### src/rtl/hazard_forward_unit.sv
// Forwarding and load-use hazard unit: tracks the EX/MEM destination registers and
// produces registered EX operand-mux selects, a one-cycle load-use stall and a stall counter.
module hazard_forward_unit #(
    parameter int unsigned REG_ADDR_W = 5,
    parameter int unsigned CNT_W      = 32
) (
    input  logic                  CLK,
    input  logic                  RESET,
    input  logic                  ID_VALID,
    input  logic [REG_ADDR_W-1:0] ID_RS,
    input  logic [REG_ADDR_W-1:0] ID_RT,
    input  logic                  ID_USE_RS,
    input  logic                  ID_USE_RT,
    input  logic [REG_ADDR_W-1:0] ID_RD,
    input  logic                  ID_REGWRITE,
    input  logic                  ID_MEMREAD,
    input  logic                  FLUSH,
    output logic                  STALL,
    output logic [1:0]            FWD_A,
    output logic [1:0]            FWD_B,
    output logic                  EX_BUBBLE,
    output logic [CNT_W-1:0]      STALL_CNT
);

    localparam logic [1:0] SEL_RF  = 2'd0;
    localparam logic [1:0] SEL_EX  = 2'd1;
    localparam logic [1:0] SEL_MEM = 2'd2;

    logic                  ex_valid;
    logic [REG_ADDR_W-1:0] ex_rd;
    logic                  ex_regwrite;
    logic                  ex_memread;
    logic                  mem_valid;
    logic [REG_ADDR_W-1:0] mem_rd;
    logic                  mem_regwrite;

    logic ex_wr;
    logic mem_wr;
    logic ex_match_rs;
    logic ex_match_rt;
    logic mem_match_rs;
    logic mem_match_rt;
    logic hz;
    logic [1:0] sel_a;
    logic [1:0] sel_b;

    // Producer matches; register 0 is hard-wired and never forwards.
    always_comb begin
        ex_wr        = ex_valid  & ex_regwrite  & (ex_rd  != '0);
        mem_wr       = mem_valid & mem_regwrite & (mem_rd != '0);
        ex_match_rs  = ex_wr  & (ex_rd  == ID_RS);
        ex_match_rt  = ex_wr  & (ex_rd  == ID_RT);
        mem_match_rs = mem_wr & (mem_rd == ID_RS);
        mem_match_rt = mem_wr & (mem_rd == ID_RT);
    end

    // Load-use hazard: a load in EX feeds a used source of the ID instruction.
    always_comb begin
        hz    = ID_VALID & ~FLUSH & ex_memread &
                ((ID_USE_RS & ex_match_rs) | (ID_USE_RT & ex_match_rt));
        STALL = hz;
    end

    // Newest producer (EX) wins over MEM.
    always_comb begin
        sel_a = SEL_RF;
        sel_b = SEL_RF;
        if (ID_USE_RS) begin
            if (ex_match_rs)       sel_a = SEL_EX;
            else if (mem_match_rs) sel_a = SEL_MEM;
        end
        if (ID_USE_RT) begin
            if (ex_match_rt)       sel_b = SEL_EX;
            else if (mem_match_rt) sel_b = SEL_MEM;
        end
    end

    always_ff @(posedge CLK or posedge RESET) begin
        if (RESET) begin
            ex_valid     <= 1'b0;
            ex_rd        <= '0;
            ex_regwrite  <= 1'b0;
            ex_memread   <= 1'b0;
            mem_valid    <= 1'b0;
            mem_rd       <= '0;
            mem_regwrite <= 1'b0;
            FWD_A        <= SEL_RF;
            FWD_B        <= SEL_RF;
            EX_BUBBLE    <= 1'b1;
            STALL_CNT    <= '0;
        end else begin
            mem_valid    <= ex_valid;
            mem_rd       <= ex_rd;
            mem_regwrite <= ex_regwrite;

            if (FLUSH || !ID_VALID || hz) begin
                ex_valid    <= 1'b0;
                ex_rd       <= '0;
                ex_regwrite <= 1'b0;
                ex_memread  <= 1'b0;
                FWD_A       <= SEL_RF;
                FWD_B       <= SEL_RF;
                EX_BUBBLE   <= 1'b1;
            end else begin
                ex_valid    <= 1'b1;
                ex_rd       <= ID_RD;
                ex_regwrite <= ID_REGWRITE;
                ex_memread  <= ID_MEMREAD;
                FWD_A       <= sel_a;
                FWD_B       <= sel_b;
                EX_BUBBLE   <= 1'b0;
            end

            // Saturating performance counter.
            if (hz && (STALL_CNT != '1))
                STALL_CNT <= STALL_CNT + CNT_W'(1);
        end
    end

endmodule

### config.mk
export PLATFORM = ihp-sg13g2
export DESIGN_NAME = hazard_forward_unit
export DESIGN_NICKNAME = d
export VERILOG_FILES = /design/src/rtl/hazard_forward_unit.sv
export SDC_FILE = /design/constraint.sdc
export NUM_CORES = 1
export LEC_CHECK = 0
export BUFFER_PORTS_ARGS = -buffer_cell sg13g2_buf_2
export CAP_MARGIN = 20
export CORE_MARGIN = 24
export CORE_UTILIZATION = 24
export CTS_CLUSTER_DIAMETER = 100
export DETAILED_ROUTE_END_ITERATION = 10
export GPL_TIMING_DRIVEN = 0
export PLACE_DENSITY = 0.49
export SLEW_MARGIN = 10
export SYNTH_ARGS = -nofsm -noshare
export SYNTH_HDL_FRONTEND = slang
export SYNTH_SLANG_ARGS = --single-unit
### constraint.sdc
create_clock -name CLK -period 1.85 [get_ports CLK]
set_clock_uncertainty 0.2 [all_clocks]
set_input_delay 0.37 -clock CLK [delete_from_list [all_inputs] [get_ports CLK]]
set_output_delay 0.37 -clock CLK [all_outputs]
set_load 0.03 [all_outputs]
Word-level counts from Yosys, hierarchy flattened --
Cells that the tools add are included.
Cells by class: muxes and demuxes 13, bitwise operators 15, eq/ne operators 5, add/sub/neg operators 1, reduce and logical (&&, ||, !) cells 6
Operators by type and width (count):
- 32-bit by 1-bit adder with 32-bit output (second input constant) | 1
- 32-bit inequality test (second input constant) | 1
- 5-bit equality test | 4
- 2-bit 2-to-1 mux | 8
- 1-bit bitwise AND | 13
- 5-bit nonzero test | 2
- 5-bit 2-to-1 mux | 1
- 1-bit 2-to-1 mux | 4
- 1-bit logical OR | 2
- 1-bit logical AND | 1
- 1-bit logical NOT | 1
- 1-bit inverter | 1
- 1-bit bitwise OR | 1
Storage, ports and cells: word-level logic and storage cells 51, bits in registers 52, output and inout bits 38, input port bits 23

Longest topological paths before layout --
Gate-level depths: netlist (run 1).
word-level depth 8, mapped depth 8, depth with buffers taken out 7

Worst setup path after synthesis (run 1) --
No wires, ideal clock.
path type input-to-reg, from input port ID_RT[3], to register STALL_CNT[29], stages on the path 7, slack 0.184 ns, arrival 1.343 ns, setup time 0.123 ns, buffers on the path 1, required time 1.527 ns, cells stage by stage xor2_1 -> nor4_1 -> a22oi_1 -> or2_1 -> buf_8 -> nor4_1 -> mux2_1
On the way: longest elaborated chain between the ends 6
Ends and longest elaborated chain:
- start, declared | line 11 | input logic [REG_ADDR_W-1:0] ID_RT,
- 5-bit equality test | line 52 | ex_match_rt = ex_wr & (ex_rd == ID_RT);
- 1-bit bitwise AND | line 52
- 1-bit bitwise AND | line 60 | ((ID_USE_RS & ex_match_rs) | (ID_USE_RT & ex_match_rt));
- 1-bit bitwise OR | line 60
- 1-bit bitwise AND | line 59 | hz = ID_VALID & ~FLUSH & ex_memread &
- 1-bit logical AND | line 115 | if (hz && (STALL_CNT != '1))
- end signal, assigned | line 116 | STALL_CNT <= STALL_CNT + CNT_W'(1);
- end, declared | line 22 | output logic [CNT_W-1:0] STALL_CNT
Every way passes these cells. A chain may end at the register's enable or synchronous reset.

Worst setup path after layout (run 1) --
from input port ID_RS[4], to register STALL_CNT[16]
On the way: longest elaborated chain between the ends 6
Ends and longest elaborated chain:
- start, declared | line 10 | input logic [REG_ADDR_W-1:0] ID_RS,
- 5-bit equality test | line 51 | ex_match_rs = ex_wr & (ex_rd == ID_RS);
- 1-bit bitwise AND | line 51
- 1-bit bitwise AND | line 60
- 1-bit bitwise OR | line 60
- 1-bit bitwise AND | line 59
- 1-bit logical AND | line 115
Every way passes these cells.

==> results of run 1 <==
-- registers in the layout, indices dropped and copies added, names as in the netlist --
signal	count
EX_BUBBLE	1
FWD_B	2
mem_rd	5
ex_valid	1
mem_valid	1
ex_memread	1
STALL_CNT	32
ex_rd	5
mem_regwrite	1
FWD_A	2
ex_regwrite	1
-- per-stage QoR --
step	setup slack [ns]	total power, W	TNS, ns	hold slack (ns)
2_1_floorplan	0.1620	0.001591	0	0.01218
3_3_place_gp	-0.3109	0.001627	-15.86	0.02640
3_5_place_dp	-0.4529	0.001631	-6.299	0.02692
4_1_cts	0.003827	0.002295	0	0.03493
5_1_grt	-0.04837	0.002355	-0.08895	0.04409
6_report	0.002155	0.002280	0	0.03761
-- timing repair --
item	CTS	global route
setup endpoints to repair	14	30
setup buffers	17	14
resized for setup	8	18
pin swaps	4	22
-- logic make-up after synthesis --
| family | Yosys count |
|---|---|
| DFF | 52 |
| muxes | 3 |
| buffers and inverters | 19 |
| xor gates and xnor gates | 46 |
| and+or+nand+nor | 102 |
| AOI/OAI and AO/OA | 8 |
-- worst max-delay path by stage --
stage | to | slack (ns) | cells past startpoint
6_report | STALL_CNT[16]$_DFFE_PP0P_ | 0.002 | 12
5_1_grt | STALL_CNT[7]$_DFFE_PP0P_ | -0.05 | 12
4_1_cts | STALL_CNT[25]$_DFFE_PP0P_ | 0.004 | 11
3_5_place_dp | STALL_CNT[25]$_DFFE_PP0P_ | -0.45 | 11
3_3_place_gp | STALL_CNT[19]$_DFFE_PP0P_ | -0.31 | 2
2_1_floorplan | EX_BUBBLE$_DFF_PP1_ | 0.16 | 1
-- power by group through the flow --
stage	registers [W]	logic [W]	clock network [W]
global route	0.00153	0.000109	0.000713
detailed placement	0.00155	0.0000828	0
finish	0.00153	0.0000975	0.000649
global placement	0.00155	0.0000762	0
CTS	0.00153	0.0000924	0.000670
floorplan	0.00155	0.0000442	0
-- cell type report --
| class | count | area (µm²) |
|---|---|---|
| fillers | 1269 | 13130 |
| flip-flops and latches | 52 | 2553 |
| multi-input cells | 159 | 2016 |
| repair buffers | 103 | 1009 |
| clock buffers | 9 | 212.3 |
| plain buffers | 7 | 132.5 |
| inverters | 11 | 65.32 |
| clock inverters | 4 | 21.77 |
-- metal layers --
metal   global-route usage  vias to the layer above  share of wire
Metal1                   -                     1076              -
Metal2              0.1054                      870           0.59
Metal3             0.05838                       16           0.40
Metal4                   0                        0         0.0083
Metal5                   0                        -              0
-- layout by cell type (no fill, tap or decap), types with 9 or more instances in the layout --
cell / netlist / final
xor2_1: 28 / 28
xnor2_1: 18 / 18
nand2_1: 15 / 15
nor4_2: 14 / 16
nand4_1: 9 / 9
inv_1: 11 / 14
buf_2: 2 / 61
dfrbpq_1: 52 / 49
and2_1: 10 / 10
buf_1: 1 / 39
buf_8: 3 / 13
nand3_1: 14 / 14
-- worst max-delay path: stages --
cell and delay [ns]:
buf_16 0.06, or2_1 0.11, a221oi_1 0.17, buf_1 0.11, a22oi_1 0.09, or2_2 0.19, buf_8 0.09, buf_16 0.07
buf_1 0.07, buf_1 0.07, nor4_2 0.15, xor2_1 0.14
==> results.sh, run 1 <==
export IMPL_overflow=0
export IMPL_grt_max_degree=9
export IMPL_diodes=0
export IMPL_power_density_nw_per_um2=379.5
export IMPL_grt_usage=0.03963
export IMPL_synth_comb_area_leader="simple AND/OR/NAND/NOR gates"
export IMPL_cts_sinks=52
export IMPL_synth_top_area_share=0.5359
export IMPL_ys_flop_type="dfrbpq_1"
export IMPL_n_tap_cell=0
export IMPL_leakage_nw=851.3
export IMPL_critPathMaxFanout=5
export IMPL_syn_nets=253
export IMPL_regToRegSetupSlack_ns=0.04
export IMPL_placementRows=36
export IMPL_rr_worst_depth=11
export IMPL_netlist_area_um2=4754
export IMPL_p_switching_w=0.0003402
export IMPL_ys_top_cells_by_area="dfrbpq_1, xor2_1, nor4_2"
export IMPL_die_w_um=188.7
export IMPL_gp_congestion=0.4789
export IMPL_drive_gt1_frac=0.3043
export IMPL_drv_fanout=0
export IMPL_yosysTopAreaCell="dfrbpq_1"
export IMPL_drt_metal2_wl_um=6028
export IMPL_holdPathEnd="mem_valid$_DFF_PP0_"
export IMPL_netSwitchingFraction=0.1492
export IMPL_port_buffers=60
export IMPL_hp_start="ex_valid$_DFF_PP0_"
export IMPL_synth_xor_area_frac=0.1405
export IMPL_startpoint_type="primary input"
export IMPL_tightest_slew_ns=0.2955
export IMPL_cts_buffers=9
export IMPL_max_freq_mhz=541.2
export IMPL_clkPwrFrac=0.284
export IMPL_via_count=1962
export IMPL_synth_cell_type_count=33
export IMPL_reg2reg_to="STALL_CNT[16]$_DFFE_PP0P_"
export IMPL_place_inst=306
export IMPL_first_global_vias=2160
export IMPL_stdcell_count=345
export IMPL_first_pass_iters=4
export IMPL_final_util=0.3140
export IMPL_status="finished, final reports clean"
export IMPL_critPathKind="primary input to register"
export IMPL_drc=0
export IMPL_dpl_hpwl_um=7928
export IMPL_synth_compound_area_frac=0.01869
export IMPL_crit_arrival_ns=1.70
export IMPL_core_um2=19140
export IMPL_crit_required_ns=1.70
export IMPL_synth_mux_area_frac=0.01145
export IMPL_nets=366
export IMPL_vias_per_cell=5.687
export IMPL_p_int_w=0.001939
export IMPL_final_area_um2=6009
export IMPL_seqPwrFrac=0.673
export IMPL_cts_buffer_depth=2
export IMPL_p_comb_frac=0.043
export IMPL_postCtsHoldBufs=0
export IMPL_r2r_start="ex_rd[4]$_DFF_PP0_"
export IMPL_yosysWarnings=1
export IMPL_hold_depth=0
export IMPL_syn_to_final_growth_pct=26.41
export IMPL_clock_latency_ns=0.18
export IMPL_drtIter0Drc=101
export IMPL_wl_metal3_um=4044
export IMPL_period_share=0.9988
export IMPL_wl_metal4_um=84
export IMPL_floorplan_initialDensity=0.2484
export IMPL_finalSetupViolCount=0
export IMPL_slew_viol_final=0
export IMPL_ys_seq_area_frac=0.5359
export IMPL_startpoint="ID_RS[4]"
export IMPL_rsz0062_at_grt="true"
export IMPL_syn_avg_cell_area_um2=20.67
export IMPL_syn_instance_count=230
export IMPL_clk_pin_slew_ns=0.03
export IMPL_wl_um=10160
export IMPL_critPathCaptureType="register"
export IMPL_synth_simple_area_share=0.2481
export IMPL_placed_area_um2=5414
export IMPL_htreeDepth=3
export IMPL_fp_dieH_um=188.7
export IMPL_fin_crit_ns=1.848
export IMPL_finalHoldViolCount=0
export IMPL_ir_worst_vdd_mv=2.617
export IMPL_hold_class="register to register"
export IMPL_synthTopCellsByCount="dfrbpq_1, xor2_1, xnor2_1, nand2_1"
export IMPL_tritoncts="built"
export IMPL_drv_cap=0
export IMPL_io_pins=61
export IMPL_wl_per_cell_um=29.44
export IMPL_slew_headroom=0.8821
export IMPL_clockRootBuffer="buf_8"
export IMPL_synth_most_common_cell="dfrbpq_1"
export IMPL_ant_nets=0
export IMPL_ys_ff_latch=52
export IMPL_antenna_found_initial=0
export IMPL_die_area_um2=35620
export IMPL_grt_pass1_wl_um=15420
Note: power is estimated with default switching activity, not from simulation.
==> run 2, diff against run 1 <==
--- a/config.mk
+++ b/config.mk
@@ -5,7 +5,7 @@
 export SDC_FILE = /design/constraint.sdc
 export NUM_CORES = 1
 export LEC_CHECK = 0
-export BUFFER_PORTS_ARGS = -buffer_cell sg13g2_buf_2
+export BUFFER_PORTS_ARGS = -buffer_cell sg13g2_buf_1
 export CAP_MARGIN = 20
 export CORE_MARGIN = 24
 export CORE_UTILIZATION = 24
@@ -13,6 +13,7 @@
 export DETAILED_ROUTE_END_ITERATION = 10
 export GPL_TIMING_DRIVEN = 0
 export PLACE_DENSITY = 0.49
+export SKIP_LAST_GASP = 1
 export SLEW_MARGIN = 10
 export SYNTH_ARGS = -nofsm -noshare
 export SYNTH_HDL_FRONTEND = slang
==> run 2 against run 1 <==
Die area unchanged. Critical path type unchanged. Fmax shrank 0.18%. Critical endpoint is now STALL_CNT[30]$_DFFE_PP0P_. Highest routed layer unchanged. Power down 0.61%. The run now ends with setup timing unresolved. Cell area is 1.8% lower.
==> results.sh, run 2 (synthesized netlist as in run 1, its figures left out) <==
export IMPL_diodes=0
export IMPL_n_tap_cell=0
export IMPL_port_buffers=60
export IMPL_rsz0062_at_grt="true"
export IMPL_crit_arrival_ns=1.71
export IMPL_dpl_hpwl_um=7758
export IMPL_wl_per_cell_um=28.70
export IMPL_multi_input_area_um2=2034
export IMPL_cts_sinks=52
export IMPL_drc=0
export IMPL_critPathMaxFanout=3
export IMPL_finalSetupViolCount=1
export IMPL_drv_cap=0
export IMPL_slew_headroom=0.8575
export IMPL_clockRootBuffer="buf_8"
export IMPL_finalHoldViolCount=0
export IMPL_layout_common_cells="buf_1, dfrbpq_1, xor2_1"
export IMPL_nets=364
export IMPL_startpoint_type="primary input"
export IMPL_drt_metal2_wl_um=5815
export IMPL_ir_worst_vdd_mv=2.719
export IMPL_grt_pass1_wl_um=15110
export IMPL_critPathCaptureType="register"
export IMPL_vias_per_cell=5.638
export IMPL_io_pins=61
export IMPL_status="finished with violations"
export IMPL_cts_buffer_depth=2
export IMPL_via_count=1934
export IMPL_wl_metal4_um=70
export IMPL_tightest_slew_ns=0.3572
export IMPL_pre_cts_slack_ns=-0.4792
export IMPL_hp_start="ex_valid$_DFF_PP0_"
export IMPL_top_register="STALL_CNT"
export IMPL_ant_nets=0
export IMPL_fp_dieH_um=188.7
export IMPL_wl_metal3_um=3959
export IMPL_mostFrequentLayoutCell="buf_1"
export IMPL_floorplan_initialDensity=0.2484
export IMPL_slew_viol_final=0
export IMPL_core_um2=19140
export IMPL_gp_congestion=0.4791
export IMPL_clk_pin_slew_ns=0.03
export IMPL_placed_area_um2=5305
export IMPL_r2r_start="ex_rd[4]$_DFF_PP0_"
export IMPL_tritoncts="built"
export IMPL_final_area_um2=5899
export IMPL_drive_gt1_frac=0.1516
export IMPL_clock_latency_ns=0.18
export IMPL_drv_fanout=0
export IMPL_drtIter0Drc=73
export IMPL_crit_required_ns=1.71
export IMPL_antenna_found_initial=0
export IMPL_first_pass_iters=4
export IMPL_largest_register_ffs=32
export IMPL_regArea_um2=2555
export IMPL_first_global_vias=2071
export IMPL_die_w_um=188.7
export IMPL_largestRegisters="STALL_CNT: 32 flops, ex_rd: 5 flops, mem_rd: 5 flops"
export IMPL_power_density_nw_per_um2=384.3
export IMPL_fin_crit_ns=1.851
export IMPL_htreeDepth=3
export IMPL_final_util=0.3082
export IMPL_cts_buffers=9
export IMPL_wl_um=9844
export IMPL_finalPower_w=0.002267
export IMPL_setup_slack_ns=-0.001172
export IMPL_period_share=1.001
export IMPL_critPathKind="primary input to register"
export IMPL_startpoint="ID_RS[4]"
export IMPL_placementRows=36
export IMPL_syn_to_final_growth_pct=24.08
export IMPL_violations="setup timing"
export IMPL_max_freq_mhz=540.2
export IMPL_grt_usage=0.03881
export IMPL_fillers=1296
export IMPL_overflow=0
export IMPL_die_area_um2=35620
export IMPL_leakage_nw=848.3
export IMPL_hold_class="register to register"
export IMPL_grt_max_degree=9
-- run 2: cell types whose count changed in the layout (fill, tap and decap cells not counted), sizes merged --
cell / change
buf: -2
-- run 2: what timing repair did --
item                       4_1_cts  5_1_grt
pin swaps                        5       16
hold buffers                     0        0
resized for setup               12       19
setup buffers                   19       10
setup endpoints to repair       15       36
gates cloned                     0        0
-- run 2: critical path, cell delays in order --
cell and delay, ns:
buf_16 0.06, or2_1 0.11, a221oi_1 0.17, buf_1 0.11
a22oi_1 0.08, or2_2 0.19, buf_8 0.09, buf_1 0.07
buf_2 0.09, nor4_2 0.16, mux2_1 0.20
-- run 2: final cells by class --
cell class / instances / area share
repair buffers: 101 / 0.1489
plain buffers: 7 / 0.02245
clock buffers: 9 / 0.03599
multi-input cells: 159 / 0.3448
flip-flops and latches: 52 / 0.4331
inverters: 11 / 0.01107
clock inverters: 4 / 0.003691
-- run 2: per-layer routing --
layer | GRT usage | vias to the layer above | share of wire
Metal5 | 0 | - | 0
Metal4 | 0 | 0 | 0.0071
Metal3 | 0.05665 | 21 | 0.40
Metal2 | 0.1039 | 838 | 0.59
Metal1 | - | 1075 | -
-- run 2: power by group --
group	switching (W)	total, W	internal, W
Combinational	0.0000481	0.0000900	0.0000419
Sequential	0.00000770	0.00153	0.00153
Clock	0.000277	0.000642	0.000365
-- run 2: path summary, 6_finish.rpt --
check | endpoint | slack, ns | cells after the start
max | STALL_CNT[30]$_DFFE_PP0P_ | -0.001 | 11
min | mem_valid$_DFF_PP0_ | 0.03 | 0
max reg2reg | STALL_CNT[30]$_DFFE_PP0P_ | 0.04 | 10
min reg2reg | mem_valid$_DFF_PP0_ | 0.03 | 0
max in group asynchronous | STALL_CNT[2]$_DFFE_PP0P_ | 0.33 | 6
min in group asynchronous | FWD_B[0]$_DFF_PP0_ | 0.33 | 3
-- run 2: per-stage QoR --
step | TNS, ns | std cells | hold slack (ns)
finish | -0.001172 | 343 | 0.03281
floorplan | 0 | 230 | 0.01218
global placement | -16.08 | 290 | 0.02598
detailed placement | -6.769 | 306 | 0.02704
global route | -0.8075 | 343 | 0.04166
CTS | -0.06003 | 338 | 0.03545
==> run 3, diff against run 2 <==
--- a/config.mk
+++ b/config.mk
@@ -13,7 +13,6 @@
 export DETAILED_ROUTE_END_ITERATION = 10
 export GPL_TIMING_DRIVEN = 0
 export PLACE_DENSITY = 0.49
-export SKIP_LAST_GASP = 1
 export SLEW_MARGIN = 10
 export SYNTH_ARGS = -nofsm -noshare
 export SYNTH_HDL_FRONTEND = slang
==> run 3 against run 2 <==
The run now ends clean. First-iteration DRC count up 12%. Global-route usage unchanged. Cell area up 0.43%. Die area unchanged. Routed wire length down 0.15%. Combinational power up 1%. Clock-buffer cell count unchanged. Via count up 0.83%. Flip-flop and latch count unchanged. Sequential share of layout area down 0.16 points. Final cell count down 0.58%. Highest routed layer unchanged.
==> results.sh, run 3 (synthesized netlist as in run 1, its figures left out) <==
export IMPL_status="finished, final reports clean"
export IMPL_slew_headroom=0.8563
export IMPL_fp_dieH_um=188.7
export IMPL_die_w_um=188.7
export IMPL_grt_usage=0.03881
export IMPL_tightest_slew_ns=0.3604
export IMPL_placed_area_um2=5305
export IMPL_gp_congestion=0.4791
export IMPL_place_inst=306
export IMPL_finalHoldViolCount=0
export IMPL_nets=362
export IMPL_hold_ws_ns=0.03282
export IMPL_r2r_start="ex_rd[4]$_DFF_PP0_"
export IMPL_regToRegSetupSlack_ns=0.05
export IMPL_reg2reg_to="STALL_CNT[8]$_DFFE_PP0P_"
export IMPL_diodes=0
export IMPL_final_area_um2=5924
export IMPL_critPathMaxFanout=8
export IMPL_ir_worst_vdd_mv=2.744
export IMPL_drt_metal2_wl_um=5777
export IMPL_placementRows=36
export IMPL_setup_slack_ns=0.006010
export IMPL_tritoncts="built"
export IMPL_overflow=0
export IMPL_largest_register_ffs=32
export IMPL_max_freq_mhz=542.3
export IMPL_wl_metal3_um=3981
export IMPL_clockRootBuffer="buf_8"
export IMPL_seqPwrFrac=0.677
export IMPL_hold_depth=0
export IMPL_clkPwrFrac=0.283
export IMPL_n_tap_cell=0
export IMPL_syn_to_final_growth_pct=24.62
export IMPL_mostFrequentLayoutCell="buf_1"
export IMPL_drive_gt1_frac=0.1730
export IMPL_top_register="STALL_CNT"
export IMPL_port_buffers=60
export IMPL_first_global_vias=2073
export IMPL_holdPathEnd="mem_valid$_DFF_PP0_"
export IMPL_first_pass_iters=4
export IMPL_fin_crit_ns=1.844
export IMPL_cts_buffers=9
export IMPL_cts_sinks=52
export IMPL_period_share=0.9968
export IMPL_antenna_found_initial=0
export IMPL_slew_viol_final=0
export IMPL_drv_fanout=0
export IMPL_io_pins=61
export IMPL_fillers=1293
export IMPL_postCtsHoldBufs=0
export IMPL_wl_um=9829
export IMPL_leakage_nw=847.5
export IMPL_grt_max_degree=9
export IMPL_critPathCaptureType="register"
export IMPL_finalSetupViolCount=0
export IMPL_via_count=1950
export IMPL_hold_class="register to register"
export IMPL_p_switching_w=0.0003311
export IMPL_drv_cap=0
export IMPL_crit_required_ns=1.70
export IMPL_die_area_um2=35620
export IMPL_stdcell_count=341
export IMPL_clk_pin_slew_ns=0.03
export IMPL_pre_cts_slack_ns=-0.4792
export IMPL_rr_worst_depth=11
export IMPL_startpoint="ID_RS[4]"
export IMPL_hp_start="ex_valid$_DFF_PP0_"
export IMPL_power_density_nw_per_um2=382.6
export IMPL_htreeDepth=3
export IMPL_cts_buffer_depth=2
export IMPL_wl_per_cell_um=28.82
export IMPL_startpoint_type="primary input"
export IMPL_ant_nets=0
export IMPL_dpl_hpwl_um=7758
export IMPL_grt_pass1_wl_um=15120
export IMPL_final_util=0.3095
export IMPL_drtIter0Drc=82
export IMPL_vias_per_cell=5.718
export IMPL_wl_metal4_um=70
export IMPL_drc=0
export IMPL_core_um2=19140
export IMPL_floorplan_initialDensity=0.2484
export IMPL_rsz0062_at_grt="true"
export IMPL_netSwitchingFraction=0.1461
export IMPL_p_comb_frac=0.040
export IMPL_layout_common_cells="buf_1, dfrbpq_1, xor2_1"
export IMPL_p_int_w=0.001935
export IMPL_clock_latency_ns=0.18
export IMPL_critPathKind="primary input to register"
export IMPL_crit_arrival_ns=1.69
export IMPL_largestRegisters="STALL_CNT: 32 flops, ex_rd: 5 flops, mem_rd: 5 flops"
[run 3: cell types whose count changed in the layout (fill, tap and decap cells not counted), sizes merged]
cell,previous run,this run
buf,117,115
[run 3: repair_timing]
action,in CTS,in global routing
setup buffers,19,8
resized for setup,15,24
setup endpoints to repair,15,32
pin swaps,5,20
[run 3: layout make-up]
type,count,area [µm²],share of cell area
Sequential cell,52,2556,0.4315
Clock inverter,4,21.77,0.003675
Multi-Input combinational cell,159,2047,0.3455
Clock buffer,9,212.3,0.03583
Buffer,7,132.5,0.02236
Inverter,11,61.69,0.01041
Timing Repair Buffer,99,892.7,0.1507
[run 3: metal layers]
metal | share of wire | track usage | vias to the layer above
Metal1 | - | - | 1071
Metal2 | 0.59 | 0.1038 | 855
Metal3 | 0.41 | 0.05674 | 24
Metal4 | 0.0071 | 0 | 0
Metal5 | 0 | 0 | -
[run 3: worst max-delay path, cell delays in order]
cell and delay [ns]:
buf_16 0.06, or2_1 0.11, a221oi_1 0.18, buf_1 0.11
a22oi_1 0.08, or2_1 0.17, buf_8 0.10, buf_16 0.07
buf_16 0.07, buf_16 0.07, nor4_2 0.16, xor2_1 0.14
[run 3: power groups by stage]
stage | Combinational [W] | Clock [W] | Sequential [W]
CTS | 0.0000899 | 0.000667 | 0.00153
floorplan | 0.0000442 | 0 | 0.00155
global route | 0.000103 | 0.000703 | 0.00153
global placement | 0.0000710 | 0 | 0.00155
finish | 0.0000912 | 0.000640 | 0.00153
detailed placement | 0.0000767 | 0 | 0.00155
[run 3: metrics by stage]
step | power (W) | setup TNS, ns
after floorplan | 0.001591 | 0
after global routing | 0.002341 | -0.3734
final | 0.002266 | 0
after CTS | 0.002290 | -0.03759
after global placement | 0.001622 | -16.08
after detailed placement | 0.001625 | -6.769
[run 3: how the worst max path moves through the flow]
| stage | end | slack [ns] | cells after the start |
|---|---|---|---|
| 2_1_floorplan | EX_BUBBLE$_DFF_PP1_ | 0.16 | 1 |
| 3_5_place_dp | STALL_CNT[8]$_DFFE_PP0P_ | -0.48 | 11 |
| 3_3_place_gp | STALL_CNT[19]$_DFFE_PP0P_ | -0.31 | 2 |
| 6_report | STALL_CNT[8]$_DFFE_PP0P_ | 0.006 | 12 |
| 4_1_cts | FWD_A[0]$_DFF_PP0_ | -0.04 | 20 |
| 5_1_grt | STALL | -0.1 | 7 |
